<file path="src/rtl/game_round_ctrl_if.sv">
// Round-control bundle between the start switch, the game core and the scheduler.
// The scheduler takes the slave side and the board/core side takes the master side.
interface game_round_ctrl_if;
  logic       start;
  logic       core_good;
  logic       core_fail;
  logic       sw_activity;
  logic       core_enable;
  logic       pace_tick;
  logic [2:0] difficulty;
  logic [3:0] level;
  logic [1:0] lives;
  logic       game_over;
  logic       win;

  modport master (
    output start, core_good, core_fail, sw_activity,
    input  core_enable, pace_tick, difficulty, level, lives, game_over, win
  );

  modport slave (
    input  start, core_good, core_fail, sw_activity,
    output core_enable, pace_tick, difficulty, level, lives, game_over, win
  );
endinterface

</file>
<file path="src/rtl/game_round_ctrl.sv">
// Round scheduler for the LED memory game: level/lives/difficulty, core restart and pace tick.
// Result pulses land two edges later in the counters; inputs are pulses with no backpressure.
module game_round_ctrl #(
  parameter int TICK_BASE     = 1000,
  parameter int DIFF_MAX      = 7,
  parameter int LIVES         = 3,
  parameter int LEVEL_MAX     = 10,
  parameter int TIMEOUT_TICKS = 16
) (
  input logic               clk,
  input logic               rst,
  game_round_ctrl_if.slave  bus
);

  typedef enum logic [2:0] {
    S_IDLE = 3'd0,
    S_ARM  = 3'd1,
    S_PLAY = 3'd2,
    S_PASS = 3'd3,
    S_MISS = 3'd4,
    S_OVER = 3'd5
  } state_t;

  state_t      state_q;
  state_t      state_d;

  logic [15:0] pace_cnt_q;
  logic [15:0] period;
  logic [7:0]  to_cnt_q;
  logic [2:0]  diff_q;
  logic [3:0]  level_q;
  logic [1:0]  lives_q;
  logic        win_q;
  logic        tick;
  logic        timeout;
  logic        enable;
  logic        over;

  // Period only depends on difficulty, which is frozen for the whole PLAY visit.
  assign period  = 16'(TICK_BASE) * (16'd8 - 16'(diff_q));
  assign tick    = (state_q == S_PLAY) && (pace_cnt_q == period - 16'd1);
  assign timeout = (to_cnt_q >= 8'(TIMEOUT_TICKS));

  always_ff @(posedge clk or posedge rst) begin
    if (rst) begin
      state_q <= S_IDLE;
    end else begin
      state_q <= state_d;
    end
  end

  always_comb begin
    state_d = state_q;
    case (state_q)
      S_IDLE, S_OVER: begin
        if (bus.start) state_d = S_ARM;
      end
      S_ARM: state_d = S_PLAY;
      S_PLAY: begin
        if (bus.core_fail || timeout) state_d = S_MISS;
        else if (bus.core_good)       state_d = S_PASS;
      end
      S_PASS: state_d = (level_q == 4'(LEVEL_MAX)) ? S_OVER : S_ARM;
      S_MISS: state_d = (lives_q <= 2'd1) ? S_OVER : S_ARM;
      default: state_d = S_IDLE;
    endcase
  end

  // The core stays enabled through PASS/MISS so each round drops enable only in ARM.
  always_comb begin
    enable = 1'b0;
    over   = 1'b0;
    case (state_q)
      S_PLAY, S_PASS, S_MISS: enable = 1'b1;
      S_OVER:                 over   = 1'b1;
      default: begin
        enable = 1'b0;
        over   = 1'b0;
      end
    endcase
  end

  assign bus.core_enable = enable;
  assign bus.game_over   = over;
  assign bus.pace_tick   = tick;
  assign bus.difficulty  = diff_q;
  assign bus.level       = level_q;
  assign bus.lives       = lives_q;
  assign bus.win         = win_q;

  always_ff @(posedge clk or posedge rst) begin
    if (rst) begin
      pace_cnt_q <= 16'd0;
      to_cnt_q   <= 8'd0;
    end else if (state_q == S_ARM) begin
      pace_cnt_q <= 16'd0;
      to_cnt_q   <= 8'd0;
    end else if (state_q == S_PLAY) begin
      pace_cnt_q <= tick ? 16'd0 : pace_cnt_q + 16'd1;
      // Player activity beats a simultaneous tick.
      if (bus.sw_activity) begin
        to_cnt_q <= 8'd0;
      end else if (tick) begin
        to_cnt_q <= to_cnt_q + 8'd1;
      end
    end
  end

  always_ff @(posedge clk or posedge rst) begin
    if (rst) begin
      diff_q  <= 3'd0;
      level_q <= 4'd0;
      lives_q <= 2'd0;
      win_q   <= 1'b0;
    end else begin
      case (state_q)
        S_IDLE, S_OVER: begin
          if (bus.start) begin
            diff_q  <= 3'd0;
            level_q <= 4'd1;
            lives_q <= 2'(LIVES);
            win_q   <= 1'b0;
          end
        end
        S_PASS: begin
          diff_q <= (diff_q >= 3'(DIFF_MAX)) ? 3'(DIFF_MAX) : diff_q + 3'd1;
          if (level_q == 4'(LEVEL_MAX)) begin
            win_q <= 1'b1;
          end else begin
            level_q <= level_q + 4'd1;
          end
        end
        S_MISS: begin
          diff_q  <= (diff_q == 3'd0) ? 3'd0 : diff_q - 3'd1;
          lives_q <= (lives_q == 2'd0) ? 2'd0 : lives_q - 2'd1;
        end
        default: begin
          diff_q  <= diff_q;
          level_q <= level_q;
        end
      endcase
    end
  end

endmodule

</file>
<file path="src/flat_wrapper.sv">
// flat-port wrapper written by rule: the top's interface ports become plain ports
module game_round_ctrl_flat 
#(
  parameter int TICK_BASE     = 1000,
  parameter int DIFF_MAX      = 7,
  parameter int LIVES         = 3,
  parameter int LEVEL_MAX     = 10,
  parameter int TIMEOUT_TICKS = 16
)
  (clk, rst, bus_start, bus_core_good, bus_core_fail, bus_sw_activity, bus_core_enable, bus_pace_tick, bus_difficulty, bus_level, bus_lives, bus_game_over, bus_win);
  game_round_ctrl_if bus_i ();
  input logic clk;
  input logic rst;
  input wire logic [$bits(bus_i.start)-1:0] bus_start;
  input wire logic [$bits(bus_i.core_good)-1:0] bus_core_good;
  input wire logic [$bits(bus_i.core_fail)-1:0] bus_core_fail;
  input wire logic [$bits(bus_i.sw_activity)-1:0] bus_sw_activity;
  output wire logic [$bits(bus_i.core_enable)-1:0] bus_core_enable;
  output wire logic [$bits(bus_i.pace_tick)-1:0] bus_pace_tick;
  output wire logic [$bits(bus_i.difficulty)-1:0] bus_difficulty;
  output wire logic [$bits(bus_i.level)-1:0] bus_level;
  output wire logic [$bits(bus_i.lives)-1:0] bus_lives;
  output wire logic [$bits(bus_i.game_over)-1:0] bus_game_over;
  output wire logic [$bits(bus_i.win)-1:0] bus_win;
  assign bus_i.start = bus_start;
  assign bus_i.core_good = bus_core_good;
  assign bus_i.core_fail = bus_core_fail;
  assign bus_i.sw_activity = bus_sw_activity;
  assign bus_core_enable = bus_i.core_enable;
  assign bus_pace_tick = bus_i.pace_tick;
  assign bus_difficulty = bus_i.difficulty;
  assign bus_level = bus_i.level;
  assign bus_lives = bus_i.lives;
  assign bus_game_over = bus_i.game_over;
  assign bus_win = bus_i.win;
  game_round_ctrl #(.TICK_BASE(TICK_BASE), .DIFF_MAX(DIFF_MAX), .LIVES(LIVES), .LEVEL_MAX(LEVEL_MAX), .TIMEOUT_TICKS(TIMEOUT_TICKS)) u_core (.clk(clk), .rst(rst), .bus(bus_i));
endmodule
</file>
<file path="config.mk">
export PLATFORM = ihp-sg13g2
export DESIGN_NAME = game_round_ctrl_flat
export DESIGN_NICKNAME = d
export VERILOG_FILES = /design/src/rtl/game_round_ctrl_if.sv /design/src/rtl/game_round_ctrl.sv /design/src/flat_wrapper.sv
export SDC_FILE = /design/constraint.sdc
export NUM_CORES = 1
export LEC_CHECK = 0
export ABC_AREA = 1
export BUFFER_PORTS_ARGS = -buffer_cell sg13g2_buf_2
export CAP_MARGIN = 25
export CORE_MARGIN = 20
export CORE_UTILIZATION = 59
export CTS_CLUSTER_DIAMETER = 40
export DETAILED_ROUTE_END_ITERATION = 12
export PLACE_DENSITY = 0.81
export SYNTH_ARGS = -nofsm -noshare
export SYNTH_HDL_FRONTEND = slang
export SYNTH_SLANG_ARGS = --single-unit
</file>
<file path="constraint.sdc">
create_clock -name clk -period 1.4 [get_ports clk]
set_input_delay 0 -clock clk [delete_from_list [all_inputs] [get_ports clk]]
set_output_delay 0 -clock clk [all_outputs]
set_load 0.01 [all_outputs]
</file>
---- Word-level counts from Yosys, hierarchy flattened ----
Cells that the tools add are included.
operators by class
  add/sub/neg operators ................... 8
  $mul .................................... 1
  magnitude comparators ................... 3
  equal/unequal tests ..................... 11
  mux-type cells .......................... 28
  reduce and logical (&&, ||, !) cells .... 18
operator list
  cell                   count
  $mux 16                3
  $mux 8                 4
  $mux 3                 8
  $add 16x1->16 const B  1
  $eq 16x16->1           1
  $mul 7x16->13 const A  1
  $sub 16x1->16 const B  1
  $pmux 3 s5             1
  $pmux 3 s3             1
  $add 8x1->8 const B    1
  $ge 8x5->1 const B     1
  $mux 4                 2
  $pmux 4 s2             1
  $reduce_and 2->1       4
  $eq 3x2->1 const B     2
  $eq 3x3->1 const B     2
  $logic_not 3->1        2
  $reduce_and 3->1       2
  $reduce_bool 2->1      3
  $reduce_bool 3->1      2
  $sub 4x3->5 const A    1
  $add 4x1->4 const B    1
  $eq 4x4->1 const B     1
  $mux 1                 4
  other kinds (17)       19
word-level totals
  bits in registers ....................... 37
  input bits .............................. 6
  output and inout port bits .............. 13
  logic and storage cells ................. 76

---- Depth between registers and ports, before layout ----
Gate-level depths: netlist (run 1).
  word-level depth ........................ 9
  gate-level depth with buffers ........... 10
  depth with buffers taken out ............ 10

---- Least setup slack after synthesis (run 1) ----
No wires, ideal clock.
  kind .................................... register to register
  from .................................... reg u_core.state_q[0]
  to ...................................... reg u_core.to_cnt_q[5]
  setup time .............................. 0.126 ns
  data arrival time ....................... 1.065 ns
  path slack .............................. 0.208 ns
  cell stages (with the launch flop) ...... 11
  buffers on the path ..................... 1
  period minus slack after synthesis ...... 1.192 ns
  cells stage by stage .................... dfrbpq_1 inv_8 nand3_1 inv_4 nand4_1 nor2_1 nand3_1 nand2_2 buf_8 nand2_2 o21ai_1
on the way
  word-level cells in the longest chain between the ends .. 4
  elaborated cells on any way between the ends .. 7
  classes of those cells .................. eq/ne (2); mux (1); reduce/logical (4)
RTL lines
  what                         line                                          text
  start, declared              game_round_ctrl.sv:24                         state_t state_q;
  start signal, assigned       game_round_ctrl.sv:48                         state_q <= state_d;
  $eq 3x2->1                   game_round_ctrl.sv:41, game_round_ctrl.sv:98
  $logic_and 1x1->1            game_round_ctrl.sv:41                         assign tick = (state_q == S_PLAY) && (pace_cnt_q == period - 16'd1);
  $reduce_bool 3->1 (no line)  n/a
  $reduce_and 2->1 (no line)   n/a
  end signal, assigned         game_round_ctrl.sv:104                        to_cnt_q <= to_cnt_q + 8'd1;
  end, declared                game_round_ctrl.sv:29                         logic [7:0] to_cnt_q;
Several ways; a longest one is shown, not always the timed one.
A chain may end at the register's enable or synchronous reset.

---- Worst setup path after layout (run 1) ----
  from .................................... reg u_core.diff_q[0] (netlist: u_core.bus.difficulty[0])
  to ...................................... reg u_core.to_cnt_q[6]
on the way
  word-level cells in the longest chain between the ends .. 7
RTL lines
  what                         line                    text
  start, declared              game_round_ctrl.sv:30   logic [2:0] diff_q;
  start signal, assigned       game_round_ctrl.sv:126  diff_q <= (diff_q >= 3'(DIFF_MAX)) ? 3'(DIFF_MAX) : diff_q + 3'd1;
  start signal, assigned       game_round_ctrl.sv:134  diff_q <= (diff_q == 3'd0) ? 3'd0 : diff_q - 3'd1;
  start signal, assigned       game_round_ctrl.sv:138  diff_q <= diff_q;
  $sub 4x3->5                  game_round_ctrl.sv:40   assign period = 16'(TICK_BASE) * (16'd8 - 16'(diff_q));
  $mul 7x16->13                game_round_ctrl.sv:40
  $sub 16x1->16                game_round_ctrl.sv:41
  $eq 16x16->1                 game_round_ctrl.sv:41
  $logic_and 1x1->1            game_round_ctrl.sv:41
  $reduce_bool 3->1 (no line)  n/a
  $reduce_and 2->1 (no line)   n/a
No other way between the ends.

==> results of run 1 <==
## registers in the layout, indices dropped and copies added (netlist names)
| signal | cells |
|---|---|
| u_core.pace_cnt_q | 16 |
| u_core.to_cnt_q | 8 |
| u_core.bus.level | 4 |
| u_core.bus.difficulty | 3 |
| u_core.state_q | 3 |
| u_core.bus.lives | 2 |
| u_core.bus.win | 1 |
## report_power, final
group / internal, uW / switching, uW
Combinational: 405 / 652
Clock: 242 / 240
Sequential: 1700 / 116
## final cells by class
type,instances,area (sq um)
fill,298,1695
sequential,37,1816
timing repair buffer,47,395.5
inverter,49,297.6
clock inverter,3,16.33
multi-input combinational,181,1637
clock buffer,9,130.6
## per-stage QoR
| step | power (uW) | TNS, ps |
|---|---|---|
| final | 3358 | 0 |
| after global routing | 3552 | -139.5 |
| after CTS | 3246 | 0 |
| after detailed placement | 2764 | 0 |
| after global placement | 2729 | 0 |
| after floorplan | 2489 | 0 |
## worst min-delay path, cell delays in order
cell     delay, ps
buf_2           50
nor4_1          50
nand2_1         70
nand2_1         50
## cell usage in the layout, fill, tap and decap left out, types with 5 or more instances in the layout
master	netlist	final
nand2_1	46	39
buf_4	0	9
nand3_1	11	11
nor2_1	29	29
buf_1	0	25
buf_2	0	21
inv_1	44	45
nor3_1	19	18
dfrbpq_1	37	35
o21ai_1	29	29
xnor2_1	9	9
a21oi_1	13	13
a22oi_1	5	5
nand2_2	3	10
## final timing paths
kind	startpoint	to	slack (ps)
worst max-delay path	u_core.bus.difficulty[0]	u_core.to_cnt_q[6]	80
worst min register to register	u_core.bus.win	u_core.bus.win	310
worst max register to register	u_core.bus.difficulty[0]	u_core.to_cnt_q[6]	80
min in group asynchronous	rst	u_core.pace_cnt_q[15]	100
worst min-delay path	bus_core_fail	u_core.state_q[1]	50
max in group asynchronous	rst	u_core.bus.difficulty[2]	990
## logic make-up after synthesis
group / synth area share [%]
and+or+nand+nor: 27.23
buffers and inverters: 9.078
AOI/OAI and AO/OA: 11.58
DFF: 48.24
xor gates and xnor gates: 3.863
## what timing repair did
action / CTS / global route
resized for setup: 0 / 17
setup buffers: 0 / 12
endpoints found under the setup margin: 0 / 16
## layer usage
| layer | track usage, % | vias to the layer above | share of wire (%) | wire [um] |
|---|---|---|---|---|
| Metal5 | 0 | - | 0 | 0 |
| Metal4 | 0 | 0 | 3.4 | 228 |
| Metal3 | 10.28 | 50 | 45 | 2944 |
| Metal2 | 17.38 | 842 | 52 | 3437 |
| Metal1 | - | 1010 | - | - |
==> flow_summary.ini, run 1 <==
[critical_path]
cp-start-kind = flop
end_kind = flop
cp_cell_sequence = xnor2_1 -> o21ai_1 -> xnor2_1 -> nand3_1 -> nand2_2 -> buf_2 -> nand2_1 -> o21ai_1
crit_cells = 8
critical_path_arrival_ps = 1410
cp_top_family = simple AND/OR/NAND/NOR gates
cp_max_fo = 7
worst-path-buf-inv = 1
critical-path-slowest-cell = dfrbpq_2
reg2regPathDepth = 8
critPathKind = reg -> reg
critPathRequiredTime_ps = 1490
slowest_delay_ps = 210

[status]
status = complete, no violations

[routing]
drtIter0Drc = 95
drc = 0
ant_nets = 0
via_per_inst = 5.834
vias = 1902
routed_wl_mm = 6.610
avgRoutedWirePerCell_um = 20.28
drtPass1Iterations = 4

[sta]
period_needed_ps = 1322
slew_headroom_pct = 89.95
whs_ps = 53.86
final_max_slew_viol_count = 0
worstMarginPinSlew_ps = 251.9
max_freq_ghz = 0.7563
rsz0062_at_grt = yes
hold_viol = 0
setup_violations = 0
drv_fanout = 0
fin_ws_ps = 77.84
finClkSkew_ps = 4.472
period_share_pct = 94.44

[clocking]
holdBufCountCts = 0
path_clk_slew_ps = 40
cts_tree = done
cts.sinks = 37
clk_latency_ps = 220
cts-root-buf = buf_4
cts_made_buffers = 9
ctsLongestPathBuffers = 2
cts_htree_levels = 3

[power_and_ir_drop]
leakagePower_uw = 0.1246
p_per_area_nw_per_um2 = 782.3
ir_drop_mv = 6.191

[synth]
synthTopCellsByCount = nand2_1, inv_1, dfrbpq_1
synth-seq-area-share_pct = 48.24
avgSynthCellArea_sq_um = 13.97
synth.most_common_cell = nand2_1
ys_types = 24
ys_top_cells_by_area = dfrbpq_1, nand2_1, o21ai_1
synth_ff_type = dfrbpq_1
yosys.area.top_type = dfrbpq_1
netlist_area_sq_um = 3758
synth.ff_latch_count = 37
yosys_warnings = 1
synth_top_area_share_pct = 48.24
syn_inst = 269
synth_nets = 275

[floorplan]
nWellTaps = 0
core_sq_um = 5988
dieArea_sq_um = 14350
die_h_um = 119.8
ios = 19
std_cell_rows = 20
die_w_um = 119.8
start_util_pct = 62.76

[global_route]
grt_max_degree = 9
grt_pass1_wl_mm = 10.71
grt_pass1_vias = 1870
antenna_found_initial = 0
track_usage_pct = 6.685
grt-ovfl-total = 0

[final_layout]
diodes = 0
fin_nets = 331
drive_gt1_share_pct = 16.56
final_core_util_pct = 71.70
final_area_sq_um = 4293
instances_no_fill = 326
syn_to_final_growth_pct = 14.24

[hold_path]
hp-class = in -> reg
min_path_cells = 4

[flow_run]
maxCapViolations = 0

[placed_design]
pre_cts_slack_ps = 54.34
dpl_cell_area_sq_um = 4006
place_congestion = 0.4803
port_buffers = 18
place_hpwl_mm = 4.917
place_inst = 303
(Power assumes the default switching activity.)
==> inputs of run 2 (changes only) <==
--- a/config.mk
+++ b/config.mk
@@ -12,6 +12,7 @@
 export CORE_UTILIZATION = 59
 export CTS_CLUSTER_DIAMETER = 40
 export DETAILED_ROUTE_END_ITERATION = 12
+export GPL_ROUTABILITY_DRIVEN = 0
 export PLACE_DENSITY = 0.81
 export SYNTH_ARGS = -nofsm -noshare
 export SYNTH_HDL_FRONTEND = slang
==> constraint.sdc (replaced) <==
create_clock -name clk -period 1.4 [get_ports clk]
set_input_delay 0.14 -clock clk [delete_from_list [all_inputs] [get_ports clk]]
set_output_delay 0.14 -clock clk [all_outputs]
set_load 0.01 [all_outputs]
==> run 2 against run 1 <==
Flip-flop and latch count unchanged. Global-route usage about the same. Clock skew about the same. Register-to-register slack got worse by 20 ps. Critical endpoint is now u_core.pace_cnt_q[15]. Largest cell class unchanged.
==> flow_summary.ini, run 2 (synthesis gave the netlist of run 1 again) <==
[clocking]
clk_latency_ps = 220
cts.sinks = 37
ctsLongestPathBuffers = 2
cts_htree_levels = 3
cts_made_buffers = 9
cts-root-buf = buf_4
path_clk_slew_ps = 40
cts_tree = done
holdBufCountCts = 0

[sta]
rsz0062_at_grt = yes
period_needed_ps = 1341
setup_violations = 0
fin_ws_ps = 59.43
worstMarginPinSlew_ps = 239.0
final_max_slew_viol_count = 0
hold_viol = 0
drv_fanout = 0
slew_headroom_pct = 90.47
period_share_pct = 95.76
whs_ps = 185.9
finClkSkew_ps = 4.277
max_freq_ghz = 0.7459

[critical_path]
end_kind = flop
r2r-start = u_core.pace_cnt_q[5]
cp-start-kind = flop
critical-path-slowest-cell = nand4_1
r2r_slack_ps = 60
reg2regPathDepth = 8
crit_top_cell = nand2_1
cp_cell_sequence = nand2_1 -> nor3_1 -> nand4_1 -> nor3_2 -> nand2_1 -> inv_1 -> nand3b_1 -> nand2_1
critical_path_arrival_ps = 1450
cp_max_fo = 4
critPathRequiredTime_ps = 1510
r2r_end = u_core.pace_cnt_q[15]
slowest_delay_ps = 240
critPathKind = reg -> reg

[routing]
via_per_inst = 5.794
drtIter0Drc = 88
routed_wl_mm = 6.826
vias = 1993
drtPass1Iterations = 4
drc = 0
avgRoutedWirePerCell_um = 19.84
ant_nets = 0

[final_layout]
fillers = 265
seqCellArea_sq_um = 1825
diodes = 0
multi_input_area_sq_um = 1622
final_area_sq_um = 4456
layout_common_cells = inv_1, nand2_1, buf_1
fin_nets = 349
drive_gt1_share_pct = 16.57
syn_to_final_growth_pct = 18.59
largest_register = u_core.pace_cnt_q
largest_reg_flops = 16

[power_and_ir_drop]
pwr-share-seq_pct = 53.2
internal_power_uw = 2418
ir_drop_mv = 5.775
p_comb_share_pct = 32.9
p_sw_share_pct = 29.95
power_uw = 3451
p_per_area_nw_per_um2 = 774.5
p_switching_uw = 1034
leakagePower_uw = 0.1210
power.share.clock_pct = 13.9

[global_route]
antenna_found_initial = 0
grt_pass1_vias = 1848
grt-ovfl-total = 0
grt_pass1_wl_mm = 10.63
track_usage_pct = 6.714
grt_max_degree = 9

[hold_path]
hp-class = in -> reg
min_path_cells = 4
hold_start = bus_core_fail
hold_end = u_core.state_q[1]

[floorplan]
dieArea_sq_um = 14350
die_h_um = 119.8
ios = 19
start_util_pct = 62.76
die_w_um = 119.8
nWellTaps = 0
core_sq_um = 5988
std_cell_rows = 20

[flow_run]
maxCapViolations = 0

[placed_design]
place_hpwl_mm = 4.951
dpl_cell_area_sq_um = 4024
pre_cts_slack_ps = 63.04
port_buffers = 18

[status]
status = complete, no violations
run 2: stage by stage:
step	utilization, %	std cells	TNS [ps]
detailed placement	67.21	303	0
global placement	67.21	303	0
global route	74.42	344	-284.6
CTS	71.18	327	0
finish	74.42	344	0
floorplan	-	269	0
run 2: power groups by stage:
stage	sequential, uW	clock, uW	combinational, uW
floorplan	1830	0	664
global placement	1820	0	910
detailed placement	1840	0	931
CTS	1820	496	969
global route	1850	534	1260
finish	1840	481	1130
run 2: worst max-delay path: cells and delay by family, from the launching register on:
family / cells / cell delay, ps
flops: 1 / 230
simple gates: 7 / 940
buf+inv: 1 / 60
run 2: area by class of cell:
| cell class | instances | share of cell area (%) |
|---|---|---|
| Sequential cell | 37 | 40.96 |
| Clock inverter | 3 | 0.3664 |
| Clock buffer | 9 | 2.932 |
| Multi-Input combinational cell | 181 | 36.40 |
| Inverter | 49 | 6.718 |
| Timing Repair Buffer | 65 | 12.62 |
run 2: worst max path at each step:
stage                              from                     to  slack, ps  cells past startpoint
2_1_floorplan         u_core.state_q[0]     u_core.to_cnt_q[5]        210                     10
3_3_place_gp   u_core.bus.difficulty[1]     u_core.to_cnt_q[6]        150                      9
3_5_place_dp   u_core.bus.difficulty[1]     u_core.to_cnt_q[6]         60                      9
4_1_cts               u_core.state_q[0]          bus_pace_tick          8                      9
5_1_grt               u_core.state_q[2]          bus_pace_tick        -70                      9
6_report           u_core.pace_cnt_q[5]  u_core.pace_cnt_q[15]         60                      8
run 2: per-layer routing:
metal | GRT usage (%) | up-vias | routed length, um | share of wire (%)
Metal2 | 17.14 | 888 | 3553 | 52
Metal5 | 0 | - | 0 | 0
Metal3 | 10.56 | 53 | 2991 | 44
Metal4 | 0 | 0 | 280 | 4.1
Metal1 | - | 1052 | - | -
run 2: what timing repair did:
action,4_1_cts,5_1_grt
setup buffers,12,19
gates resized for setup,2,17
setup endpoints to repair,1,8
pin swaps,2,8
==> inputs of run 3 (changes only) <==
--- a/config.mk
+++ b/config.mk
@@ -8,12 +8,11 @@
 export ABC_AREA = 1
 export BUFFER_PORTS_ARGS = -buffer_cell sg13g2_buf_2
 export CAP_MARGIN = 25
-export CORE_MARGIN = 20
-export CORE_UTILIZATION = 59
+export CORE_UTILIZATION = 47
 export CTS_CLUSTER_DIAMETER = 40
 export DETAILED_ROUTE_END_ITERATION = 12
 export GPL_ROUTABILITY_DRIVEN = 0
-export PLACE_DENSITY = 0.81
+export PLACE_DENSITY = 0.67
 export SYNTH_ARGS = -nofsm -noshare
 export SYNTH_HDL_FRONTEND = slang
 export SYNTH_SLANG_ARGS = --single-unit
==> run 3 against run 2 <==
Worst hold slack got worse by 9.4 ps. Highest routed layer unchanged. First-iteration DRC count fell by 23%. Largest cell class unchanged. Core utilization fell by 18 points. Critical path depth did not move. Fmax fell by 0.76%. Largest power group unchanged. Die area rose by 7.8%. Register-to-register slack improved by 50 ps. Via count fell by 6.0%. Sequential share of layout area rose by 0.51 points. Clock skew rose by 2.7 ps. Critical endpoint is now bus_pace_tick.
==> flow_summary.ini, run 3 (synthesis gave the netlist of run 1 again) <==
[status]
status = complete, no violations

[critical_path]
reg2regPathDepth = 13
cp_top_family = buffers and inverters
end_kind = primary output
cp-start-kind = flop
critical-path-slowest-cell = dfrbpq_2
cp_max_fo = 6
r2r_end = u_core.bus.difficulty[2]
cp_cell_sequence = buf_1 -> xnor2_1 -> o21ai_1 -> xnor2_1 -> nand3_1 -> buf_2 -> inv_2 -> buf_2
r2r-start = u_core.bus.difficulty[1]
slowest_delay_ps = 220
critPathRequiredTime_ps = 1260
critPathKind = reg -> out
r2r_slack_ps = 110
worst-path-buf-inv = 4
critical_path_arrival_ps = 1210

[global_route]
track_usage_pct = 5.885
grt_pass1_wl_mm = 10.31
grt_pass1_vias = 1861
grt_max_degree = 9
antenna_found_initial = 0
grt-ovfl-total = 0

[floorplan]
dieArea_sq_um = 15480
ios = 19
die_h_um = 124.4
start_util_pct = 48.67
core_sq_um = 7720
nWellTaps = 0
die_w_um = 124.4
std_cell_rows = 23

[routing]
routed_wl_mm = 6.325
drc = 0
avgRoutedWirePerCell_um = 18.66
via_per_inst = 5.525
vias = 1873
ant_nets = 0
drtPass1Iterations = 4
drtIter0Drc = 68

[flow_run]
maxCapViolations = 0

[clocking]
ctsLongestPathBuffers = 2
cts.sinks = 37
cts_made_buffers = 9
cts-root-buf = buf_4
cts_htree_levels = 3
cts_tree = done
holdBufCountCts = 0
path_clk_slew_ps = 50
clk_latency_ps = 220

[final_layout]
largest_reg_flops = 16
final_common_cell = nand2_1
multi_input_area_sq_um = 1611
diodes = 0
seqCellArea_sq_um = 1818
drive_gt1_share_pct = 15.04
largest_register = u_core.pace_cnt_q
final_core_util_pct = 56.78
fillers = 445
syn_to_final_growth_pct = 16.66
fin_nets = 344
layout_common_cells = nand2_1, inv_1, buf_1

[sta]
worstMarginPinSlew_ps = 235.3
period_share_pct = 96.49
whs_ps = 176.5
finClkSkew_ps = 7.017
slew_headroom_pct = 90.61
hold_viol = 0
drv_fanout = 0
rsz0062_at_grt = yes
setup_violations = 0
fin_ws_ps = 49.18
fin_setup_tns_ps = 0
period_needed_ps = 1351
final_max_slew_viol_count = 0
max_freq_ghz = 0.7403

[power_and_ir_drop]
power_uw = 3399
leakagePower_uw = 0.2242
p_per_area_nw_per_um2 = 775.5
ir_drop_mv = 7.525

[hold_path]
hold_end = u_core.state_q[1]
min_path_cells = 4
hold_start = bus_core_fail
hp-class = in -> reg

[placed_design]
pre_cts_slack_ps = 95.11
place_hpwl_mm = 4.757
port_buffers = 18
[run 3: cell types whose count changed in the layout (fill, tap and decap cells not counted)]
cell / change
buf_2: +3
buf_8: -1
nor2_1: +1
buf_4: -1
nand2_1: +2
nor2_2: -1
nand2_2: -2
dfrbpq_1: +4
dfrbpq_2: -4
buf_1: -6
[run 3: per-layer routing]
layer | track usage, % | up-vias | wire length, um
Metal1 | - | 1040 | -
Metal2 | 14.85 | 811 | 3338
Metal3 | 9.378 | 22 | 2836
Metal4 | 0 | 0 | 150
Metal5 | 0 | - | 0
[run 3: how the worst max path moves through the flow]
stage,from,to,slack [ps],depth (start not counted)
after CTS,u_core.bus.difficulty[1],bus_pace_tick,20,8
after global placement,u_core.bus.difficulty[1],u_core.to_cnt_q[0],90,9
after detailed placement,u_core.bus.difficulty[1],u_core.to_cnt_q[0],100,9
after floorplan,u_core.state_q[0],u_core.to_cnt_q[5],210,10
after global routing,u_core.bus.difficulty[1],bus_pace_tick,-70,8
final,u_core.bus.difficulty[1],bus_pace_tick,50,8
[run 3: worst reg2reg max path: stages (launching register included)]
cell      delay (ps)
dfrbpq_2         220
inv_2             50
o21ai_1          130
buf_1            100
buf_1             70
buf_2             70
buf_1             60
buf_1             70
buf_1             80
buf_1             70
buf_1             60
buf_1             60
a22oi_1           60
o21ai_1           50
[run 3: stage by stage]
step           area [sq um]  cells
4_1_cts                4286    330
5_1_grt                4384    339
3_5_place_dp           4048    306
2_1_floorplan          3758    269
6_report               4384    339
3_3_place_gp           4048    306
[run 3: repair_timing]
action | in CTS | in global routing
endpoints found under the setup margin | 1 | 6
resized for setup | 2 | 8
setup buffers | 12 | 12
pin swaps | 2 | 5
[run 3: layout make-up]
class | count | area share (%)
multi-input combinational | 181 | 36.76
sequential | 37 | 41.47
inverter | 49 | 6.829
clock buffer | 9 | 2.980
timing repair buffer | 60 | 11.59
clock inverter | 3 | 0.3725
[run 3: where the power goes]
part | switching (uW) | internal, uW | total [uW]
Clock | 245 | 242 | 487
Combinational | 635 | 457 | 1090
Sequential | 116 | 1700 | 1820
